**src/rtl/fpu_pkg.sv**
```systemverilog
`default_nettype none
// ============================================================================
//  Module   : fpu_pkg
//  Purpose  : Shared types and constants for the FPU conversion issue path:
//             converter op encoding, tag pipeline stage, writeback entry.
//  Revision : 1.0  initial release
// ============================================================================
package fpu_pkg;

    // Latency of both converters, in edges from operand sample to result
    localparam int unsigned CONV_LAT = 2;

    // Destination register tag width
    localparam int unsigned TAG_W = 5;

    typedef enum logic {
        CONV_FTOI = 1'b0,
        CONV_ITOF = 1'b1
    } conv_op_e;

    // One stage of the latency-matched tag pipeline
    typedef struct packed {
        logic             valid;
        conv_op_e         op;
        logic [TAG_W-1:0] rd;
    } conv_tag_t;

    // One writeback FIFO entry
    typedef struct packed {
        logic [TAG_W-1:0] rd;
        logic [31:0]      data;
    } wb_entry_t;

endpackage : fpu_pkg
`default_nettype wire

```
**src/rtl/fpu_wb_fifo.sv**
```systemverilog
`default_nettype none
// ============================================================================
//  Module   : fpu_wb_fifo
//  Purpose  : Small in-order synchronous FIFO with synchronous flush and an
//             occupancy output. The head is shown combinationally; when empty
//             the output holds the last head value shown.
//  Revision : 1.0  initial release
// ============================================================================
module fpu_wb_fifo #(
    parameter  int unsigned WIDTH = 37,
    parameter  int unsigned DEPTH = 4,
    localparam int unsigned PTR_W = (DEPTH > 1) ? $clog2(DEPTH) : 1,
    localparam int unsigned CNT_W = $clog2(DEPTH + 1)
) (
    input  logic             clk,
    input  logic             rst_n,
    input  logic             i_flush,
    input  logic             i_wr,
    input  logic [WIDTH-1:0] i_wdata,
    input  logic             i_rd,
    output logic             o_valid,
    output logic [WIDTH-1:0] o_rdata,
    output logic [CNT_W-1:0] o_count
);

    logic [WIDTH-1:0] r_mem [DEPTH];
    logic [PTR_W-1:0] r_wr_ptr;
    logic [PTR_W-1:0] r_rd_ptr;
    logic [CNT_W-1:0] r_count;
    logic [WIDTH-1:0] r_hold;
    logic             w_valid;
    logic             w_pop;
    logic [WIDTH-1:0] w_head;

    // Pointer advance with wrap at DEPTH (DEPTH need not be a power of two)
    function automatic logic [PTR_W-1:0] f_next(input logic [PTR_W-1:0] p);
        return (p == PTR_W'(DEPTH - 1)) ? '0 : p + 1'b1;
    endfunction

    assign w_valid = (r_count != '0);
    assign w_pop   = i_rd & w_valid;
    assign w_head  = r_mem[r_rd_ptr];

    // Pointer and occupancy bookkeeping; flush empties the FIFO
    always_ff @(posedge clk or negedge rst_n) begin
        if (!rst_n) begin
            r_wr_ptr <= '0;
            r_rd_ptr <= '0;
            r_count  <= '0;
        end else if (i_flush) begin
            r_wr_ptr <= '0;
            r_rd_ptr <= '0;
            r_count  <= '0;
        end else begin
            if (i_wr) begin
                r_wr_ptr <= f_next(r_wr_ptr);
            end
            if (w_pop) begin
                r_rd_ptr <= f_next(r_rd_ptr);
            end
            r_count <= r_count + CNT_W'(i_wr) - CNT_W'(w_pop);
        end
    end

    // Entry storage; no reset needed since only valid slots are ever shown
    always_ff @(posedge clk) begin
        if (i_wr && !i_flush) begin
            r_mem[r_wr_ptr] <= i_wdata;
        end
    end

    // Remember the last head shown so the output is stable while empty
    always_ff @(posedge clk or negedge rst_n) begin
        if (!rst_n) begin
            r_hold <= '0;
        end else if (w_valid) begin
            r_hold <= w_head;
        end
    end

    // Head presentation
    always_comb begin
        o_valid = w_valid;
        o_rdata = w_valid ? w_head : r_hold;
        o_count = r_count;
    end

endmodule : fpu_wb_fifo
`default_nettype wire

```
**src/rtl/fpu_conv_issue.sv**
```systemverilog
`default_nettype none
// ============================================================================
//  Module   : fpu_conv_issue
//  Purpose  : Issue/writeback controller for the FPU conversion path. Drives
//             the shared operand into the free-running fixed-latency
//             converters, carries {valid, op, rd} through a latency-matched
//             pipeline and captures results in a writeback FIFO. Credits
//             bound outstanding work to the FIFO depth so that no converter
//             result can ever be dropped.
//  Revision : 1.0  initial release
// ============================================================================
module fpu_conv_issue
    import fpu_pkg::*;
#(
    parameter int unsigned DEPTH = 4
) (
    input  logic             clk,
    input  logic             rst_n,
    input  logic             flush,
    input  logic             req_valid,
    output logic             req_ready,
    input  logic             req_op,
    input  logic [TAG_W-1:0] req_rd,
    input  logic [31:0]      req_operand,
    output logic [31:0]      conv_a,
    input  logic [31:0]      ftoi_res,
    input  logic [31:0]      itof_res,
    output logic             wb_valid,
    input  logic             wb_ready,
    output logic [TAG_W-1:0] wb_rd,
    output logic [31:0]      wb_data,
    output logic             busy
);

    localparam int unsigned     CNT_W   = $clog2(DEPTH + 1);
    localparam logic [CNT_W-1:0] C_DEPTH = CNT_W'(DEPTH);

    conv_tag_t        r_tag [CONV_LAT];
    logic [CNT_W-1:0] r_outstanding;
    logic             w_fire;
    logic             w_pop;
    conv_tag_t        w_last;
    logic [31:0]      w_result;
    wb_entry_t        w_wr_entry;
    wb_entry_t        w_head;
    logic             w_fifo_valid;
    logic [CNT_W-1:0] w_fifo_count;

    // Handshake and credit gating; a pop only returns its credit next cycle
    always_comb begin
        req_ready = !flush && (r_outstanding < C_DEPTH);
        w_fire    = req_valid & req_ready;
        w_pop     = w_fifo_valid & wb_ready;
        conv_a    = req_operand;
        busy      = (r_outstanding != '0);
    end

    // Outstanding counter: requests in flight plus buffered results
    always_ff @(posedge clk or negedge rst_n) begin
        if (!rst_n) begin
            r_outstanding <= '0;
        end else if (flush) begin
            r_outstanding <= '0;
        end else begin
            case ({w_fire, w_pop})
                2'b10:   r_outstanding <= r_outstanding + 1'b1;
                2'b01:   r_outstanding <= r_outstanding - 1'b1;
                default: r_outstanding <= r_outstanding;
            endcase
        end
    end

    // Tag pipeline, one stage per converter edge; flush kills every stage
    always_ff @(posedge clk or negedge rst_n) begin
        if (!rst_n) begin
            for (int i = 0; i < int'(CONV_LAT); i++) begin
                r_tag[i] <= '0;
            end
        end else if (flush) begin
            for (int i = 0; i < int'(CONV_LAT); i++) begin
                r_tag[i].valid <= 1'b0;
            end
        end else begin
            r_tag[0] <= '{valid: w_fire, op: conv_op_e'(req_op), rd: req_rd};
            for (int i = 1; i < int'(CONV_LAT); i++) begin
                r_tag[i] <= r_tag[i-1];
            end
        end
    end

    // Last stage lines up with the converter outputs: pick the matching one
    always_comb begin
        w_last     = r_tag[CONV_LAT-1];
        w_result   = (w_last.op == CONV_ITOF) ? itof_res : ftoi_res;
        w_wr_entry = '{rd: w_last.rd, data: w_result};
    end

    fpu_wb_fifo #(
        .WIDTH ($bits(wb_entry_t)),
        .DEPTH (DEPTH)
    ) u_wb_fifo (
        .clk     (clk),
        .rst_n   (rst_n),
        .i_flush (flush),
        .i_wr    (w_last.valid),
        .i_wdata (w_wr_entry),
        .i_rd    (wb_ready),
        .o_valid (w_fifo_valid),
        .o_rdata (w_head),
        .o_count (w_fifo_count)
    );

    // Writeback presentation straight from the FIFO head
    always_comb begin
        wb_valid = w_fifo_valid;
        wb_rd    = w_head.rd;
        wb_data  = w_head.data;
    end

    // Credits must make a write into a full FIFO without a pop impossible
    always_ff @(posedge clk) begin
        if (rst_n && !flush) begin
            assert (!(w_last.valid && !w_pop && (w_fifo_count == C_DEPTH)));
        end
    end

endmodule : fpu_conv_issue
`default_nettype wire

```
**config.mk**
```make
export PLATFORM = ihp-sg13g2
export DESIGN_NAME = fpu_conv_issue
export DESIGN_NICKNAME = d
export VERILOG_FILES = /design/src/rtl/fpu_pkg.sv /design/src/rtl/fpu_wb_fifo.sv /design/src/rtl/fpu_conv_issue.sv
export SDC_FILE = /design/constraint.sdc
export NUM_CORES = 1
export LEC_CHECK = 0
export BUFFER_PORTS_ARGS = -buffer_cell sg13g2_buf_2
export CORE_MARGIN = 22
export CORE_UTILIZATION = 61
export DETAILED_ROUTE_END_ITERATION = 10
export GPL_TIMING_DRIVEN = 0
export PLACE_DENSITY_LB_ADDON = 0.1
export RECOVER_POWER = 50
export SETUP_SLACK_MARGIN = 0.5
export SLEW_MARGIN = 20
export SYNTH_ARGS = -nofsm -noshare
export SYNTH_HDL_FRONTEND = slang
export SYNTH_HIERARCHICAL = 1
export SYNTH_SLANG_ARGS = --single-unit
```
**constraint.sdc**
```tcl
create_clock -name clk -period 2.16 [get_ports clk]
set_clock_uncertainty 0.15 [all_clocks]
set_input_delay 0.54 -clock clk [delete_from_list [all_inputs] [get_ports clk]]
set_output_delay 0.54 -clock clk [all_outputs]
set_load 0.03 [all_outputs]
```
==> reports/metrics.csv, run 1 <==
stage;metric;value;unit
status;status;finished clean;
detailed_routing;per-cell routed wire length;35.2;µm
hold_path;Worst Hold Class;flop to flop;
global_route;initial antenna violation count;0;
synthesis;post-synthesis sequential area ratio;58.0;%
synthesis;Post-Syn Area;17600;µm²
clocking;Root Buffer;buf_8;
detailed_routing;Pre-antenna DRT Iters;4;
setup_path;CP Data Required Time;1.47;ns
setup_path;CP max stage cell;dfrbpq_2;
global_route;first-pass GRT wire length;53100;µm
detailed_routing;DR iter-0 viols;207;
floorplan;# rows;44;
clocking;CTS buffer count;32;
clocking;CTS H-Tree Depth;2;
floorplan;Die Footprint;45800;µm²
clocking;clk slew on worst S/H paths;0.03;ns
setup_path;family with the most delay on the worst path;buffers and inverters;
synthesis;Compound-Gate Fraction of Synth Area;0.668;%
power;Cell Pwr Density;517;nW/µm²
synthesis;Yosys cell types;36;
synthesis;synth warn;4;
clocking;Skew-Pair Late Insertion Delay;0.30;ns
floorplan;Core ar.;28300;µm²
floorplan;Initial Util;62.4;%
clocking;Clock Tree Buf Depth;3;
floorplan;die span in x;214;µm
power;Power, Total;12.0;mW
setup_path;CP Cell Sequence;buf_8 -> buf_8 -> or3_1 -> buf_8 -> buf_16 -> buf_16 -> buf_16 -> buf_16 -> mux2_1 -> buf_8;
detailed_routing;Antenna Nets Post-Route;0;
hold_path;HP Start;r_tag[13];
synthesis;syn avg cell area;28.9;µm²
floorplan;# IOs;179;
setup_path;Reg2Reg Setup Slack;0.18;ns
synthesis;mux cell area share after synthesis;31.7;%
sta;Final min period;2.12;ns
synthesis;simple-gate share of the synthesized area;2.24;%
setup_path;WP buf/inv;8;
sta;Worst Max-Slew Pin Slew;0.296;ns
setup_path;critical path type;flop to primary output;
sta;RSZ-0062 raised after global routing;true;
detailed_routing;Post-Route WL;35800;µm
clocking;CTS tree;built;
floorplan;tapcells inserted;0;
detailed_routing;vias per std cell;5.87;
global_route;All-Layer GR Usage;10.3;%
synthesis;Yosys reg bits;209;
synthesis;Syn Inst Count;611;
sta;final worst slack;0.0404;ns
detailed_routing;Via Count;5960;
setup_path;worst-path fanout max;8;
sta;Final setup violation count;0;
setup_path;r2r worst-path depth;10;
floorplan;Chip Height;214;µm
global_route;vias in the first global route;6769;
sta;Hold Fails Final Rpt;0;
placed_design;GPL Wtd Cong;0.677;
synthesis;Top FF cell, synth;dfrbpq_1;
setup_path;CP Launch Type;flop;
synthesis;top-area cell type share of the netlist area;58.0;%
sta;Tcrit/Tclk final;98.1;%
setup_path;crit path DAT;1.43;ns
synthesis;largest family of logic cells by synthesized area;multiplexers;
finish;fraction of layout cells with a size suffix above 1;27.7;%
setup_path;RR Endpoint;u_wb_fifo/r_mem[3][24];
flow_run;Max-Cap Viols;0;
finish;Final #Nets;1122;
clocking;hold_buf cts;0;
placed_design;dpl ws;-0.353;ns
hold_path;hold path endpoint;r_tag[6];
setup_path;R2R Path Start;r_tag[6];
power;VDD IR max;0.00412;V
setup_path;CP Capture Type;primary output;
placed_design;DP HPWL;26900;µm
sta;max-fanout violation count;0;
synthesis;top post-synthesis cells by area;dfrbpq_1, mux2_1, mux4_1;
detailed_routing;# DRC;0;
synthesis;post-synth top area cell;dfrbpq_1;
sta;max-slew violations;0;
placed_design;input/output buffers;145;
power;Pleak;560;nW
sta;max_slew headroom;88.2;%
synthesis;commonest cells in the netlist;mux2_1, dfrbpq_1, mux4_1, buf_1, buf_8;
finish;area grow syn2layout;31.8;%
global_route;pin count of the biggest net entering global routing;9;
synthesis;top-count cell post-synth;mux2_1;
setup_path;slowest stage delay, CP;0.18;ns
sta;fmax;472;MHz
finish;ANT cells;0;
clocking;CTS sink cnt;209;
global_route;remaining global-route overflow;0;
synthesis;XOR/XNOR Fraction of Synth Area;0.576;%
hold_path;hold path cells;1;
-- power breakdown --
| group | switching (mW) | total [mW] | internal (mW) |
|---|---|---|---|
| Combinational | 0.974 | 2.39 | 1.41 |
| Clock | 1.10 | 3.21 | 2.11 |
| Sequential | 0.210 | 6.44 | 6.23 |
-- through the flow --
step / area [µm²] / TNS (ns) / util, % / cells / hold slack [ns]
3_3_place_gp: 20000 / 0 / 70.8 / 903 / 0.106
4_1_cts: 23100 / 0 / 81.8 / 1009 / 0.116
3_5_place_dp: 20400 / -22.37 / 72.0 / 949 / 0.107
5_1_grt: 23300 / -0.136 / 82.3 / 1016 / 0.123
6_report: 23300 / 0 / 82.3 / 1016 / 0.118
2_1_floorplan: 18700 / 0 / - / 758 / 0.0964
-- sequential cells by signal, indices dropped and copies added (netlist names) --
register	cells
u_wb_fifo/o_count	3
u_wb_fifo/r_rd_ptr	2
r_tag	14
u_wb_fifo/r_hold	37
u_wb_fifo/r_wr_ptr	2
r_outstanding	3
u_wb_fifo/r_mem	148
-- area by class of cell --
| class | count | area [µm²] |
|---|---|---|
| tie cells | 148 | 1070 |
| multi-input cells | 325 | 6210 |
| fillers | 880 | 5010 |
| plain buffers | 73 | 1290 |
| inverters | 3 | 16.3 |
| clock buffers | 34 | 1430 |
| flip-flops and latches | 209 | 10200 |
| clock inverters | 1 | 5.44 |
| repair buffers | 223 | 2990 |
-- worst max path at each step --
stage | start | endpoint | slack, ns | cells past startpoint
2_1_floorplan | u_wb_fifo/r_rd_ptr[0] | wb_data[26] | 0.60 | 5
3_3_place_gp | rst_n | u_wb_fifo/r_hold[18] | 0.37 | 1
3_5_place_dp | flush | u_wb_fifo/r_mem[3][26] | -0.35 | 9
4_1_cts | u_wb_fifo/o_count[1] | wb_data[24] | 0.01 | 10
5_1_grt | u_wb_fifo/o_count[1] | wb_data[20] | -0.02 | 10
6_report | u_wb_fifo/o_count[1] | wb_data[21] | 0.04 | 10
-- kinds of logic after synthesis --
family	after synthesis
compound gates	11
xor+xnor	7
buf+inv	76
flops	209
mux	266
other cells	1
simple gates	41
-- cells in the final DEF (no fill, tap or decap), types with 2 or more instances in the layout --
cell	Yosys	layout
tiehi	1	148
a21oi_1	4	4
buf_1	36	77
nor2b_1	4	4
nand2_1	3	3
and2_1	2	2
buf_16	8	48
buf_4	12	20
inv_1	3	4
mux4_1	37	37
or2_1	2	2
dfrbpq_1	209	208
xnor2_1	3	3
nor2_1	9	9
a22oi_1	2	2
nor2_2	2	2
nand3_1	5	5
nor3_1	2	4
mux2_2	14	22
buf_8	15	69
o21ai_1	2	2
mux2_1	215	207
buf_2	2	115
or3_1	2	2
nand2b_1	2	2
xor2_1	4	4
-- layer usage --
metal	wire, µm	GRT usage, %
Metal2	19700	26.4
Metal4	1070	0.480
Metal3	15000	15.8
Metal5	0	0
-- repair_timing --
action                     CTS  global route
resized for setup          164            23
pin swaps                    2             1
setup buffers               25             7
setup endpoints to repair  195           135
Note: power is estimated with default switching activity, not from simulation.
==> inputs of run 2 (changes only) <==
- GPL_TIMING_DRIVEN: 0 -> not set
- SETUP_SLACK_MARGIN: 0.5 -> 0.05
==> run 2 against run 1 <==
Net effect:
- fmax is 5.4% higher
- final area is 11% lower
- via count is 10% lower
- sequential power hardly changed
- combinational power is 32% lower
- clock-buffer cell count stayed put
- flip-flop and latch count stayed put
- cell count is 11% lower
- critical path type unchanged
- largest cell class unchanged
- highest routed layer unchanged
==> reports/metrics.csv, run 2 (synthesis gave the netlist of run 1 again) <==
stage;metric;value;unit;change
finish;number of fill cells in the layout;1110;;+26%
setup_path;critical path type;flop to primary output;;
detailed_routing;WL Metal3;12700;µm;-16%
finish;top flop regs;u_wb_fifo/r_mem: 148 flops, u_wb_fifo/r_hold: 37 flops, r_tag: 14 flops;;
clocking;clk slew on worst S/H paths;0.03;ns;about the same
clocking;CTS buffer count;32;;unchanged
flow_run;Max-Cap Viols;0;;unchanged
finish;ANT cells;0;;unchanged
floorplan;# rows;44;;unchanged
finish;Largest register FFs;148;;unchanged
power;Pleak;635;nW;+14%
global_route;initial antenna violation count;0;;unchanged
finish;final instance area;20600;µm²;-11%
finish;most common cell after layout, fill and taps aside;mux2_1;;
placed_design;input/output buffers;114;;-21%
sta;RSZ-0062 raised after global routing;false;;
clocking;CTS H-Tree Depth;2;;unchanged
finish;area grow syn2layout;16.9;%;
power;VDD IR max;0.00373;V;-9.5%
sta;max_slew headroom;82.0;%;-6.3 points
sta;Final min period;2.01;ns;-0.109 ns
hold_path;Worst Hold Class;flop to flop;;
sta;Tcrit/Tclk final;93.1;%;-5.0 points
finish;Storage cell area;10200;µm²;about the same
placed_design;DP HPWL;22400;µm;-17%
sta;max-fanout violation count;0;;unchanged
detailed_routing;Pre-antenna DRT Iters;4;;unchanged
clocking;setup bufs post-CTS;0;;-100%
detailed_routing;Antenna Nets Post-Route;0;;unchanged
finish;fraction of layout cells with a size suffix above 1;20.5;%;-7.2 points
detailed_routing;Via Count;5352;;-10%
power;Cell Pwr Density;546;nW/µm²;+5.6%
placed_design;GPL Wtd Cong;0.543;;-20%
detailed_routing;vias per std cell;5.89;;+0.37%
detailed_routing;Top Metal Used;Metal4;;
sta;fmax;497;MHz;+5.4%
sta;setup TNS;0;ns;unchanged
floorplan;die span in x;214;µm;unchanged
sta;max-slew violations;0;;unchanged
sta;Final setup violation count;0;;unchanged
finish;Largest Register;u_wb_fifo/r_mem;;
power;Power, Total;11.3;mW;-6.4%
finish;Non-Filler Instances;909;;-11%
detailed_routing;# DRC;0;;unchanged
sta;final worst slack;0.149;ns;+0.109 ns
finish;Multi-input gate area;6180;µm²;-0.38%
floorplan;Chip Height;214;µm;unchanged
clocking;CTS tree;built;;
floorplan;tapcells inserted;0;;unchanged
global_route;remaining global-route overflow;0;;unchanged
finish;Final #Nets;1015;;-9.5%
detailed_routing;WL Metal2;16100;µm;-18%
global_route;vias in the first global route;6075;;-10%
clocking;CTS sink cnt;209;;unchanged
sta;Hold Slack;0.127;ns;+0.00973 ns
clocking;Clock Tree Buf Depth;3;;unchanged
floorplan;Die Footprint;45800;µm²;unchanged
floorplan;# IOs;179;;unchanged
global_route;All-Layer GR Usage;8.42;%;-1.9 points
floorplan;Core ar.;28300;µm²;unchanged
clocking;Root Buffer;buf_8;;
detailed_routing;per-cell routed wire length;32.0;µm;-9.1%
placed_design;cell count after placement;874;;-7.9%
sta;Hold Fails Final Rpt;0;;unchanged
global_route;pin count of the biggest net entering global routing;9;;unchanged
setup_path;worst-path fanout max;8;;unchanged
detailed_routing;Metal4 WL;371;µm;-65%
detailed_routing;Post-Route WL;29100;µm;-19%
setup_path;crit path DAT;1.32;ns;-0.11 ns
finish;most frequent cells in the layout;mux2_1, dfrbpq_1, tiehi;;
finish;fin util;72.9;%;-9.4 points
sta;Worst Max-Slew Pin Slew;0.452;ns;+0.157 ns
setup_path;CP Data Required Time;1.47;ns;about the same
setup_path;CP Launch Type;flop;;
placed_design;cell area after placement;19200;µm²;-5.7%
setup_path;CP Capture Type;primary output;;
global_route;first-pass GRT wire length;44300;µm;-16%
placed_design;dpl ws;0.305;ns;+0.658 ns
status;status;finished clean;;
clocking;hold_buf cts;0;;unchanged
detailed_routing;DR iter-0 viols;216;;+4.3%
clocking;Skew-Pair Late Insertion Delay;0.29;ns;about the same
clocking;cts repair resizes;5;;-97%
floorplan;Initial Util;62.4;%;unchanged
-- run 2: path summary, 6_finish.rpt --
kind	start	to	slack [ns]	cells past startpoint
max	u_wb_fifo/o_count[0]	wb_data[15]	0.15	5
min	r_tag[13]	r_tag[6]	0.13	1
max reg2reg	r_tag[5]	u_wb_fifo/r_mem[0][14]	0.60	4
min reg2reg	r_tag[13]	r_tag[6]	0.13	1
max in group asynchronous	rst_n	u_wb_fifo/r_hold[15]	0.82	3
min in group asynchronous	rst_n	u_wb_fifo/r_hold[1]	0.39	1
-- run 2: final cells by class --
class	instances	area share (%)
inverters	3	0.0792
flip-flops and latches	209	49.7
multi-input cells	325	30.0
tie cells	148	5.21
repair buffers	189	8.05
clock inverters	1	0.0264
clock buffers	34	6.95
-- run 2: routing by layer --
| metal | vias to the layer above | global-route usage, % |
|---|---|---|
| Metal5 | - | 0 |
| Metal3 | 65 | 13.2 |
| Metal4 | 0 | 0.353 |
| Metal2 | 2439 | 21.0 |
| Metal1 | 2848 | - |
-- run 2: worst max-delay path, cell delays in order, from the launching register on --
cell      delay [ns]
dfrbpq_1        0.21
or3_2           0.28
buf_8           0.13
buf_4           0.11
mux2_1          0.16
buf_2           0.12
-- run 2: report_power, final --
| group | switching [mW] | internal [mW] | total (mW) |
|---|---|---|---|
| sequential | 0.217 | 6.23 | 6.45 |
| combinational | 0.798 | 0.826 | 1.62 |
| clock | 1.08 | 2.11 | 3.19 |
| total | 2.09 | 9.17 | 11.3 |
